File: src/rtl/core_periph_arbiter.sv
// Round-robin arbiter between the core data port (m0) and the debug/DMA port (m1) for the shared
// peripheral bus: a registered payload, one-cycle completion pulses, and a timeout error completion.
module core_periph_arbiter #(
    parameter int ADDR_W  = 64,
    parameter int DATA_W  = 64,
    parameter int TIMEOUT = 255,
    parameter int TO_W    = 8
) (
    input  logic              clk,
    input  logic              reset_n,
    input  logic              m0_valid,
    input  logic              m0_write,
    input  logic [ADDR_W-1:0] m0_addr,
    input  logic [DATA_W-1:0] m0_wdata,
    output logic              m0_ready,
    output logic [DATA_W-1:0] m0_rdata,
    output logic              m0_err,
    input  logic              m1_valid,
    input  logic              m1_write,
    input  logic [ADDR_W-1:0] m1_addr,
    input  logic [DATA_W-1:0] m1_wdata,
    output logic              m1_ready,
    output logic [DATA_W-1:0] m1_rdata,
    output logic              m1_err,
    output logic              p_req,
    output logic              p_write,
    output logic [ADDR_W-1:0] p_addr,
    output logic [DATA_W-1:0] p_wdata,
    input  logic              p_ack,
    input  logic [DATA_W-1:0] p_rdata,
    output logic              busy
);

    localparam logic [1:0] S_IDLE = 2'd0;
    localparam logic [1:0] S_BUSY = 2'd1;
    localparam logic [1:0] S_DONE = 2'd2;

    localparam logic [TO_W-1:0] TO_LAST = TO_W'(TIMEOUT - 1);

    logic [1:0]        state_q, state_d;
    logic              grant_q, grant_d;   // 0 = m0, 1 = m1
    logic              last_q, last_d;
    logic [TO_W-1:0]   cnt_q, cnt_d;
    logic              p_write_q, p_write_d;
    logic [ADDR_W-1:0] p_addr_q, p_addr_d;
    logic [DATA_W-1:0] p_wdata_q, p_wdata_d;
    logic [DATA_W-1:0] rdata_q, rdata_d;
    logic              err_q, err_d;

    always_comb begin
        state_d   = state_q;
        grant_d   = grant_q;
        last_d    = last_q;
        cnt_d     = cnt_q;
        p_write_d = p_write_q;
        p_addr_d  = p_addr_q;
        p_wdata_d = p_wdata_q;
        rdata_d   = rdata_q;
        err_d     = err_q;
        case (state_q)
            S_IDLE: begin
                if (m0_valid || m1_valid) begin
                    // On a tie the requester that was not served last wins.
                    grant_d   = (m0_valid && m1_valid) ? ~last_q : m1_valid;
                    p_write_d = grant_d ? m1_write : m0_write;
                    p_addr_d  = grant_d ? m1_addr  : m0_addr;
                    p_wdata_d = grant_d ? m1_wdata : m0_wdata;
                    cnt_d     = '0;
                    state_d   = S_BUSY;
                end
            end
            S_BUSY: begin
                if (p_ack) begin
                    rdata_d = p_write_q ? '0 : p_rdata;
                    err_d   = 1'b0;
                    state_d = S_DONE;
                end else if (cnt_q == TO_LAST) begin
                    rdata_d = '1;
                    err_d   = 1'b1;
                    state_d = S_DONE;
                end else begin
                    cnt_d = cnt_q + TO_W'(1);
                end
            end
            S_DONE: begin
                last_d  = grant_q;
                state_d = S_IDLE;
            end
            default: state_d = S_IDLE;
        endcase
    end

    always_ff @(posedge clk or negedge reset_n) begin
        if (!reset_n) begin
            state_q   <= S_IDLE;
            grant_q   <= 1'b0;
            last_q    <= 1'b1;
            cnt_q     <= '0;
            p_write_q <= 1'b0;
            p_addr_q  <= '0;
            p_wdata_q <= '0;
            rdata_q   <= '0;
            err_q     <= 1'b0;
        end else begin
            state_q   <= state_d;
            grant_q   <= grant_d;
            last_q    <= last_d;
            cnt_q     <= cnt_d;
            p_write_q <= p_write_d;
            p_addr_q  <= p_addr_d;
            p_wdata_q <= p_wdata_d;
            rdata_q   <= rdata_d;
            err_q     <= err_d;
        end
    end

    // Handshake outputs decode straight from state so an async reset clears them at once.
    assign p_req    = (state_q == S_BUSY);
    assign busy     = (state_q != S_IDLE);
    assign p_write  = p_write_q;
    assign p_addr   = p_addr_q;
    assign p_wdata  = p_wdata_q;
    assign m0_ready = (state_q == S_DONE) && !grant_q;
    assign m1_ready = (state_q == S_DONE) &&  grant_q;
    assign m0_rdata = m0_ready ? rdata_q : '0;
    assign m1_rdata = m1_ready ? rdata_q : '0;
    assign m0_err   = m0_ready && err_q;
    assign m1_err   = m1_ready && err_q;

endmodule
File: config.mk
export PLATFORM = ihp-sg13g2
export DESIGN_NAME = core_periph_arbiter
export DESIGN_NICKNAME = d
export VERILOG_FILES = /design/src/rtl/core_periph_arbiter.sv
export SDC_FILE = /design/constraint.sdc
export NUM_CORES = 1
export LEC_CHECK = 0
export ABC_CLOCK_PERIOD_IN_PS = 1600
export CORE_UTILIZATION = 45
export DETAILED_ROUTE_END_ITERATION = 6
export DONT_BUFFER_PORTS = 1
export PLACE_DENSITY_LB_ADDON = 0.12
export SKIP_CTS_REPAIR_TIMING = 1
export SLEW_MARGIN = 20
export SYNTH_ARGS = -nofsm -noshare
export SYNTH_HDL_FRONTEND = slang
export SYNTH_SLANG_ARGS = --single-unit
File: constraint.sdc
create_clock -name clk -period 1.6 [get_ports clk]
set_clock_uncertainty 0.15 [all_clocks]
set_input_delay 0.24 -clock clk [delete_from_list [all_inputs] [get_ports clk]]
set_output_delay 0.24 -clock clk [all_outputs]
set_load 0.02 [all_outputs]
# After elaboration in Yosys (flattened, before gate mapping)
# Index checks and enable logic that the tools add are counted.
# totals
input_bits	327
mem_bits_ro	0
mem_count	0
reg_bits	206
ram_bits	0
latchBits	0
word_cells	52
# classes
n_mux	19
n_bitwise	1
magnitude_cmp	0
n_eq_ne	7
div	0
multipliers	0
add_sub_neg	1
n_shift	0
reduce_logical	15
# op_table
op	count
$mux W64	7
$mux W8	3
$pmux W8 S2	1
$add A8 B1 Y8 const B	1
$eq A8 B8 Y1 const B	1
$mux W2	3
$ne A2 B2 Y1 const B	3
$reduce_and A2 Y1	3
$reduce_bool A2 Y1	3
$logic_and A1 B1 Y1	5
$mux W1	4
$pmux W2 S2	1
$reduce_and A4 Y1	1
$ne A3 B1 Y1 const B	1
$eq A2 B1 Y1 const B	1
$eq A2 B2 Y1 const B	1
$logic_not A2 Y1	1
$logic_not A1 Y1	1
$logic_or A1 B1 Y1	1
$not A1 Y1	1

# Logic depth before layout (Yosys ltp)
# Gate-level depths: netlist of the first run.
# depth
ltp_word	4
ltp_mapped	8
depth_no_buf	4

# Least setup slack after synthesis of the first run
# OpenSTA, ideal clock, no wires.
# synth_timing
path_type	register to output
start	reg state_q[0]
end	out m1_rdata[53]
path_slack_ps	353
path_stages_with_launch	6
required_ps	1210
path_buffers	3
arrival_time_ps	857
path_cell_list	dfrbpq_1 > nand2b_1 > buf_1 > buf_1 > buf_1 > nor3_1
# synth_between
elab_chain_cells	3
# synth_rtl
element	line	rtl
from (decl)	40	logic [1:0] state_q, state_d;
from (signal assigned)	105	state_q <= state_d;
$eq A2 B2 Y1	124	assign m1_ready = (state_q == S_DONE) && grant_q;
$logic_and A1 B1 Y1	124	
$mux W64	126	assign m1_rdata = m1_ready ? rdata_q : '0;
to (decl)	23	output logic [DATA_W-1:0] m1_rdata,
# Every way passes these cells.

# Final worst setup path of the first run
# layout_timing
start	reg state_q[0]
end	out m0_rdata[9]
# layout_between
elab_chain_cells	3
# layout_rtl
element	line	rtl
$eq A2 B2 Y1	123	assign m0_ready = (state_q == S_DONE) && !grant_q;
$logic_and A1 B1 Y1	123	
$mux W64	125	assign m0_rdata = m0_ready ? rdata_q : '0;
to (decl)	16	output logic [DATA_W-1:0] m0_rdata,
# Every way passes these cells.

==> impl_metrics.json, run 1 <==
{
  "design_area_mm2": 0.0267,
  "grt_busiest_layer": "Metal2",
  "drtIter0Drc": 717,
  "violations": "hold timing, setup timing",
  "clk_pin_slew_ps": 30,
  "drv_slew": 0,
  "port_buffers": 0,
  "dr.pass1.iters": 5,
  "synth_top_area_share_pct": 52.5,
  "grt_pass1_vias": 8288,
  "fin_crit_sh_pct": 101,
  "root_buffer": "buf_8",
  "crit_path_end_kind": "output port",
  "syn_area_mm2": 0.0192,
  "cts_made_buffers": 31,
  "hold_ws_ps": -58.0,
  "yosysMostFrequentCell": "mux2_1",
  "maxCapViolations": 0,
  "synth_warnings": 1,
  "fillers": 1835,
  "cp.required_ps": 1210,
  "drv_fanout": 0,
  "htreeDepth": 2,
  "detail-route-antenna-nets": 0,
  "fp.dieH_um": 242,
  "critPathKind": "register to output port",
  "rr_worst_depth": 8,
  "layout_min_cycle_time_ps": 1620,
  "rsz0062_at_grt": "yes",
  "clock_path_buffers": 3,
  "synth-seq-cells": 206,
  "ios": 590,
  "area_delta_synth_final_pct": 38.8,
  "rr_endpoint": "p_addr[13]",
  "taps": 0,
  "status": "finished with violations",
  "vias": 9348,
  "max_freq_mhz": 617,
  "num_rows": 54,
  "synth_top_cell_by_area": "dfrbpq_1",
  "placed_area_mm2": 0.0208,
  "syn-num-nets": 1260,
  "tightest_slew_ps": 428,
  "seq_area_mm2": 0.0101,
  "start_kind": "register",
  "seq_area_frac_synth_pct": 52.5,
  "grt_pass1_wl_um": 68900,
  "synth_ff_type": "dfrbpq_1",
  "place.gp.congestion": 0.700,
  "clk_latency_ps": 300,
  "crit_path_max_fanout": 7,
  "synth_cell_types": 27,
  "route.detailed.drc": 0,
  "syn_avg_cell_area_um2": 20.6,
  "grt_max_degree": 207,
  "use_metal4_pct": 0.180,
  "gr-usage-all-layers_pct": 10.5,
  "vias_per_cell": 6.73,
  "cts_tree": "built",
  "use_metal2_pct": 24.6,
  "p_leak_nw": 1250,
  "use_metal3_pct": 17.7,
  "initial_core_util_pct": 45.7,
  "total_power_mw": 23.8,
  "synth_cells": 933,
  "regToRegSetupSlack_ps": 0,
  "finalSetupViolCount": 6,
  "hold_path.class": "primary input to async pin",
  "wl_per_cell_um": 41.1,
  "routed_wl_um": 57200,
  "die_x_um": 242,
  "cp.arrival_ps": 1230,
  "clock-sinks": 206,
  "dp_hpwl_um": 40200,
  "multi_input_area_mm2": 0.00801,
  "dieArea_mm2": 0.0584,
  "hold_viol": 29,
  "slew-limit-headroom_pct": 82.9,
  "finalWorstSetupSlack_ps": -20.6,
  "diodes": 0,
  "r2r_start": "last_q",
  "post_route_cells_drive_above_1_share_pct": 20.3,
  "antenna_found_initial": 0,
  "irDropWorstVdd_mv": 11.0,
  "synthTopCellsByCount": "260 x mux2_1, 206 x dfrbpq_1, 130 x nor3_1, 71 x inv_1, 69 x nand2b_1",
  "grt_overflow": 0,
  "powerDensity_mw_per_mm2": 893,
  "final_nets": 1715,
  "core_area_mm2": 0.0420,
  "synth_area_leaders": "dfrbpq_1 53%, mux2_1 25%, nor3_1 6.1%"
}
-- through the flow --
step                      hold WS [ps]  TNS [ps]  utilization [%]  worst slack (ps)  std cells
final                            -58.0     -44.8             63.4             -20.6       1389
after global routing             -8.60     -3210             63.4              -132       1389
after CTS                         -123    -15520             52.9              -263       1155
after detailed placement           164    -12210             49.5              -313       1121
after global placement             153     -6910             49.5              -231       1119
after floorplan                    120         0                -               353        933
-- critical path: stages (launching register included) --
cell	delay (ps)
dfrbpq_2	180
nand2b_2	140
buf_8	110
buf_1	130
nor3_1	190
buf_1	180
-- worst max-delay path by stage --
| stage | from | endpoint | slack (ps) |
|---|---|---|---|
| 6_report | state_q[0] | m0_rdata[9] | -20 |
| 5_1_grt | state_q[0] | m0_rdata[41] | -130 |
| 4_1_cts | last_q | p_addr[14] | -260 |
| 3_5_place_dp | m0_valid | p_addr[25] | -310 |
| 3_3_place_gp | m0_valid | p_addr[28] | -230 |
| 2_1_floorplan | state_q[0] | m1_rdata[53] | 350 |
-- where the power goes --
group | internal (mW) | total [mW] | switching [mW]
registers | 10.5 | 12.6 | 2.12
clock network | 2.76 | 4.24 | 1.48
logic | 3.75 | 7.01 | 3.25
-- cell families after synthesis --
logic type      Yosys count  synth area share, %
compound gates           72                 4.01
xor+xnor                  4                0.302
buf+inv                 159                 7.65
flops                   206                 52.5
mux                     260                 24.6
simple gates            232                 10.9
-- per-layer routing --
metal	vias to the layer above	routed length, µm
Metal1	4339	-
Metal3	350	25400
Metal5	-	67
Metal2	4645	29800
Metal4	14	1910
-- area by class of cell --
type	count	share of cell area [%]
Clock inverter	1	0.0272
Timing Repair Buffer	509	25.3
Sequential cell	206	37.9
Inverter	72	1.48
Clock buffer	33	5.21
Multi-Input combinational cell	568	30.1
-- flip-flops by register name (all words and copies together), names as in the netlist --
| name | flops |
|---|---|
| rdata_q | 64 |
| grant_q | 1 |
| cnt_q | 8 |
| last_q | 1 |
| err_q | 1 |
| p_addr | 64 |
| state_q | 2 |
| p_write | 1 |
| p_wdata | 64 |
-- cell usage in the layout (no fill, tap or decap), types with 2 or more instances in the layout --
master / instances
inv_1: 70
and2_2: 2
dlygate4sd3_1: 200
mux2_1: 260
nand2_1: 6
a21oi_1: 2
nor2_1: 10
xnor2_1: 4
and4_2: 2
dfrbpq_2: 4
nor2_2: 2
dfrbpq_1: 202
a22oi_1: 64
buf_2: 137
inv_2: 3
buf_4: 18
nor4_1: 2
o21ai_1: 5
buf_16: 44
buf_8: 21
nand3_1: 2
nand2b_1: 68
or2_1: 2
nor3_1: 82
nor3_2: 48
buf_1: 122
Note: power is estimated with default switching activity, not from simulation.
==> run 2, diff against run 1 <==
--- a/config.mk
+++ b/config.mk
@@ -5,7 +5,6 @@
 export SDC_FILE = /design/constraint.sdc
 export NUM_CORES = 1
 export LEC_CHECK = 0
-export ABC_CLOCK_PERIOD_IN_PS = 1600
 export CORE_UTILIZATION = 45
 export DETAILED_ROUTE_END_ITERATION = 6
 export DONT_BUFFER_PORTS = 1
@@ -15,3 +14,4 @@
 export SYNTH_ARGS = -nofsm -noshare
 export SYNTH_HDL_FRONTEND = slang
 export SYNTH_SLANG_ARGS = --single-unit
+export TNS_END_PERCENT = 30
==> run 2 against run 1 <==
  * The run still ends with hold timing, setup timing unresolved
  * Core utilization down 0.30 points
  * Combinational power is 0.7% lower
  * Register-to-register slack is essentially flat
  * Non-clock buffer count down 3
  * Die area unchanged
  * Global-route usage is the same
  * Critical path type unchanged
  * Highest routed layer is now Metal4
==> impl_metrics.json, run 2 (synthesized netlist as in run 1, its figures left out) <==
{
  "status": "finished with violations",
  "violations": "hold timing, setup timing",
  "clock_path_buffers": 3,
  "antenna_found_initial": 0,
  "crit_path_end_kind": "output port",
  "layout_min_cycle_time_ps": 1610,
  "hold_path.class": "primary input to async pin",
  "pwr-share-comb_pct": 29.3,
  "drv_fanout": 0,
  "rr_worst_depth": 8,
  "die_x_um": 242,
  "grt_pass1_vias": 8288,
  "core_area_mm2": 0.0420,
  "routed_wl_um": 57200,
  "clk_pin_slew_ps": 30,
  "ios": 590,
  "clk_latency_ps": 300,
  "hold_viol": 38,
  "start_kind": "register",
  "fp.dieH_um": 242,
  "switchingPower_mw": 6.83,
  "hold_ws_ps": -71.3,
  "p_leak_nw": 1250,
  "dp_hpwl_um": 40200,
  "detail-route-antenna-nets": 0,
  "cp.arrival_ps": 1220,
  "gr-usage-all-layers_pct": 10.5,
  "drv_slew": 0,
  "dieArea_mm2": 0.0584,
  "cp.required_ps": 1210,
  "diodes": 0,
  "rr_endpoint": "p_addr[5]",
  "taps": 0,
  "powerDensity_mw_per_mm2": 896,
  "area_delta_synth_final_pct": 38.1,
  "dr.pass1.iters": 4,
  "regToRegSetupSlack_ps": -10,
  "critPathKind": "register to output port",
  "placed_area_mm2": 0.0208,
  "mostFrequentLayoutCells": "260 x mux2_1, 202 x dfrbpq_1, 200 x dlygate4sd3_1",
  "wl_per_cell_um": 41.3,
  "multi_input_area_mm2": 0.00793,
  "vias_per_cell": 6.67,
  "port_buffers": 0,
  "vias": 9244,
  "finalWorstSetupSlack_ps": -9.65,
  "fillers": 1857,
  "slew-limit-headroom_pct": 86.1,
  "grt_pass1_wl_um": 68900,
  "root_buffer": "buf_8",
  "clock-sinks": 206,
  "finalSetupViolCount": 5,
  "p_int_mw": 16.9,
  "final_nets": 1712,
  "fin_crit_sh_pct": 101,
  "drtIter0Drc": 745,
  "route.detailed.drc": 0,
  "grt_overflow": 0,
  "design_area_mm2": 0.0265,
  "tightest_slew_ps": 349,
  "irDropWorstVdd_mv": 12.9,
  "cts_tree": "built",
  "htreeDepth": 2,
  "num_rows": 54,
  "final_common_cell": "mux2_1",
  "crit_path_max_fanout": 8,
  "final_util_pct": 63.1,
  "seq_area_mm2": 0.0101,
  "rsz0062_at_grt": "yes",
  "r2r_start": "last_q",
  "cts_made_buffers": 31,
  "initial_core_util_pct": 45.7,
  "pwr-share-seq_pct": 52.9,
  "swShare_pct": 28.7,
  "maxCapViolations": 0,
  "max_freq_mhz": 621,
  "clkPwrFrac_pct": 17.8,
  "grt_max_degree": 207,
  "post_route_cells_drive_above_1_share_pct": 19.2,
  "place.gp.congestion": 0.700
}
run 2: cell count changes in the layout (fill, tap and decap cells not counted), sizes merged:
cell	previous run	this run
buf	342	339
run 2: routing by layer:
metal   wire length (µm)  track usage (%)  vias up
Metal3             25500             17.7      314
Metal4              1930            0.180        0
Metal2             29800             24.6     4592
Metal5                 0                0        -
Metal1                 -                -     4338
run 2: per-stage QoR:
step	setup TNS (ps)	std cells	power [mW]	hold slack, ps	worst slack, ps
finish	-27.4	1386	23.8	-71.3	-9.65
global route	-3240	1386	24.7	-6.82	-130
CTS	-15520	1155	22.8	-123	-263
detailed placement	-12210	1121	18.5	164	-313
global placement	-6910	1119	18.3	153	-231
floorplan	0	933	16.5	120	353
run 2: cell type report:
cell class / instances / share of cell area (%)
clock buffer: 33 / 5.23
clock inverter: 1 / 0.0273
inverter: 72 / 1.49
multi-input combinational: 568 / 29.9
sequential: 206 / 38.1
timing repair buffer: 506 / 25.3
run 2: how the worst max path moves through the flow:
| stage | start | end | slack, ps | cells past startpoint |
|---|---|---|---|---|
| 2_1_floorplan | state_q[0] | m1_rdata[53] | 350 | 5 |
| 3_3_place_gp | m0_valid | p_addr[28] | -230 | 9 |
| 3_5_place_dp | m0_valid | p_addr[25] | -310 | 9 |
| 4_1_cts | last_q | p_addr[14] | -260 | 8 |
| 5_1_grt | state_q[0] | m0_rdata[41] | -130 | 6 |
| 6_report | state_q[0] | m1_rdata[55] | -10 | 6 |
run 2: power by group through the flow:
stage	Clock (mW)	Combinational, mW	Sequential (mW)
after floorplan	0	4.57	11.9
after global placement	0	5.74	12.6
after detailed placement	0	5.97	12.6
after CTS	4.27	5.93	12.6
after global routing	4.47	7.43	12.8
final	4.24	6.96	12.6
run 2: critical path, cell delays in order, from the launching register on:
cell and delay, ps:
dfrbpq_2 180, nand2b_2 140, buf_8 120, buf_16 80
buf_2 110, nor3_1 140, buf_2 140
==> run 3, diff against run 2 <==
--- a/config.mk
+++ b/config.mk
@@ -5,6 +5,7 @@
 export SDC_FILE = /design/constraint.sdc
 export NUM_CORES = 1
 export LEC_CHECK = 0
+export ABC_AREA = 1
 export CORE_UTILIZATION = 45
 export DETAILED_ROUTE_END_ITERATION = 6
 export DONT_BUFFER_PORTS = 1
==> constraint.sdc (replaced) <==
create_clock -name clk -period 1.6 [get_ports clk]
set_clock_uncertainty 0.15 [all_clocks]
set_input_delay 0.08 -clock clk [delete_from_list [all_inputs] [get_ports clk]]
set_output_delay 0.08 -clock clk [all_outputs]
set_load 0.02 [all_outputs]
==> run 3 against run 2 <==
  * The run ends with hold timing, fanout limit, setup timing unresolved
  * Non-clock buffer count fell by 30
  * Clock power rose by 1%
  * Hold slack got worse by 150 ps
  * Count of clock-buffer cells in the layout did not move
  * Critical path type unchanged
  * Critical endpoint is now m0_rdata[18]
==> impl_metrics.json, run 3 <==
{
  "ios": 590,
  "status": "finished with violations",
  "vias": 10600,
  "vias_per_cell": 6.48,
  "synth_top_cell_by_area": "dfrbpq_1",
  "hold_ws_ps": -220,
  "grt_pass1_vias": 9019,
  "mostFrequentLayoutCells": "274 x dlygate4sd3_1, 220 x nand2_1, 210 x inv_1",
  "clock_path_buffers": 3,
  "num_rows": 53,
  "routed_wl_um": 59300,
  "drtIter0Drc": 973,
  "place.gp.congestion": 0.646,
  "synth_top_area_share_pct": 53.4,
  "multi_input_area_mm2": 0.00620,
  "dp_hpwl_um": 42700,
  "crit_path_max_fanout": 7,
  "crit_path_end_kind": "output port",
  "port_buffers": 0,
  "fp.dieH_um": 240,
  "area_delta_synth_final_pct": 32.5,
  "hold_path.class": "primary input to register",
  "synthMuxAreaShare_pct": 0,
  "maxCapViolations": 0,
  "dr.pass1.iters": 5,
  "initial_core_util_pct": 46.1,
  "clock-sinks": 206,
  "htreeDepth": 2,
  "synth_ff_type": "dfrbpq_1",
  "wl_metal4_um": 3540,
  "drv_slew": 0,
  "grt_max_degree": 207,
  "layout_min_cycle_time_ps": 1610,
  "final_nets": 1966,
  "taps": 0,
  "min_from": "m0_wdata[26]",
  "tightest_slew_ps": 795,
  "r2r_start": "state_q[0]",
  "clk_pin_slew_ps": 30,
  "p_leak_nw": 1240,
  "finalSetupViolCount": 1,
  "synth_cell_types": 21,
  "die_x_um": 240,
  "fillers": 1942,
  "placed_area_mm2": 0.0191,
  "finalWorstSetupSlack_ps": -5.38,
  "max_freq_mhz": 623,
  "antenna_found_initial": 0,
  "synth_compound_area_share_pct": 17.9,
  "seq_area_mm2": 0.0101,
  "yosys.area_share.xor_xnor_pct": 0,
  "critPathKind": "register to output port",
  "diodes": 0,
  "cts_tree": "built",
  "wl_per_cell_um": 36.2,
  "syn_area_mm2": 0.0189,
  "synth-seq-cells": 206,
  "start_kind": "register",
  "gr-usage-all-layers_pct": 11.4,
  "slew-limit-headroom_pct": 68.3,
  "wl_metal2_um": 27600,
  "design_area_mm2": 0.0251,
  "yosys.area_share.simple_pct": 14.6,
  "yosysMostFrequentCell": "nand2_1",
  "synth_cells": 1224,
  "syn-num-nets": 1551,
  "violations": "hold timing, fanout limit, setup timing",
  "syn_avg_cell_area_um2": 15.4,
  "post_route_cells_drive_above_1_share_pct": 7.44,
  "final_common_cell": "dlygate4sd3_1",
  "rsz0062_at_grt": "yes",
  "synth_comb_area_leader": "compound AO/OA/AOI/OAI gates",
  "clk_latency_ps": 300,
  "route.detailed.drc": 0,
  "powerDensity_mw_per_mm2": 885,
  "core_area_mm2": 0.0410,
  "synthTopCellsByCount": "220 x nand2_1, 211 x inv_1, 206 x dfrbpq_1, 193 x a22oi_1, 138 x a21oi_1",
  "grt_pass1_wl_um": 73000,
  "cts_made_buffers": 31,
  "seq_area_frac_synth_pct": 53.4,
  "synth_warnings": 1,
  "hold_viol": 192,
  "grt_overflow": 0,
  "detail-route-antenna-nets": 0,
  "synth_area_leaders": "dfrbpq_1 53%, a22oi_1 11%, nand2_1 8.4%",
  "cp.required_ps": 1370,
  "irDropWorstVdd_mv": 13.6,
  "root_buffer": "buf_8",
  "crit_start": "state_q[1]",
  "dieArea_mm2": 0.0576,
  "fin_crit_sh_pct": 100,
  "cp.arrival_ps": 1380,
  "dr_wl_metal3_um": 28100,
  "drv_fanout": 3
}
## run 3: layout make-up
class / count / share of cell area [%]
clock inverter: 1 / 0.0290
inverter: 217 / 4.82
sequential: 206 / 40.3
clock buffer: 33 / 5.54
timing repair buffer: 476 / 24.6
multi-input combinational: 707 / 24.7
## run 3: layer usage
metal | up-vias | global-route usage, % | share of wire [%]
Metal4 | 12 | 0.167 | 6.0
Metal5 | - | 0 | 0.10
Metal2 | 5115 | 25.0 | 47
Metal3 | 530 | 20.7 | 47
Metal1 | 4974 | - | -
## run 3: critical path, stage by stage, from the launching register on
cell and delay (ps):
dfrbpq_1 210, nand2_1 110, nor2_1 120, inv_2 130, buf_2 130, buf_1 140, nor2_1 230
## run 3: cells by family (layout without fill, tap and decap cells)
kind of cell | count (synthesis) | in the layout
and+or+nand+nor | 373 | 373
DFF | 206 | 206
AOI/OAI and AO/OA | 334 | 334
buffers and inverters | 311 | 727
## run 3: path summary, 6_finish.rpt
path                            cells past startpoint           end  slack, ps
max in group asynchronous                           1   p_wdata[31]        430
worst max-delay path                                6  m0_rdata[18]         -5
min in group asynchronous                           0    p_wdata[1]       -200
worst max register to register                      8   p_wdata[50]         50
worst min-delay path                                2   p_wdata[26]       -220
worst min register to register                      2       grant_q        150
## run 3: power by group
part | switching [mW] | internal [mW]
clock | 1.53 | 2.76
sequential | 2.04 | 10.4
combinational | 3.42 | 2.07
total | 6.99 | 15.2
## run 3: metrics by stage
| step | power (mW) | util, % | cells | setup TNS [ps] | setup slack (ps) |
|---|---|---|---|---|---|
| floorplan | 15.6 | - | 1224 | 0 | 459 |
| global placement | 17.1 | 46.6 | 1329 | 0 | 191 |
| detailed placement | 17.2 | 46.7 | 1332 | 0 | 102 |
| CTS | 21.4 | 50.1 | 1366 | -1230 | -104 |
| global route | 23.2 | 61.2 | 1640 | -2300 | -97.8 |
| finish | 22.2 | 61.2 | 1640 | -5.38 | -5.38 |
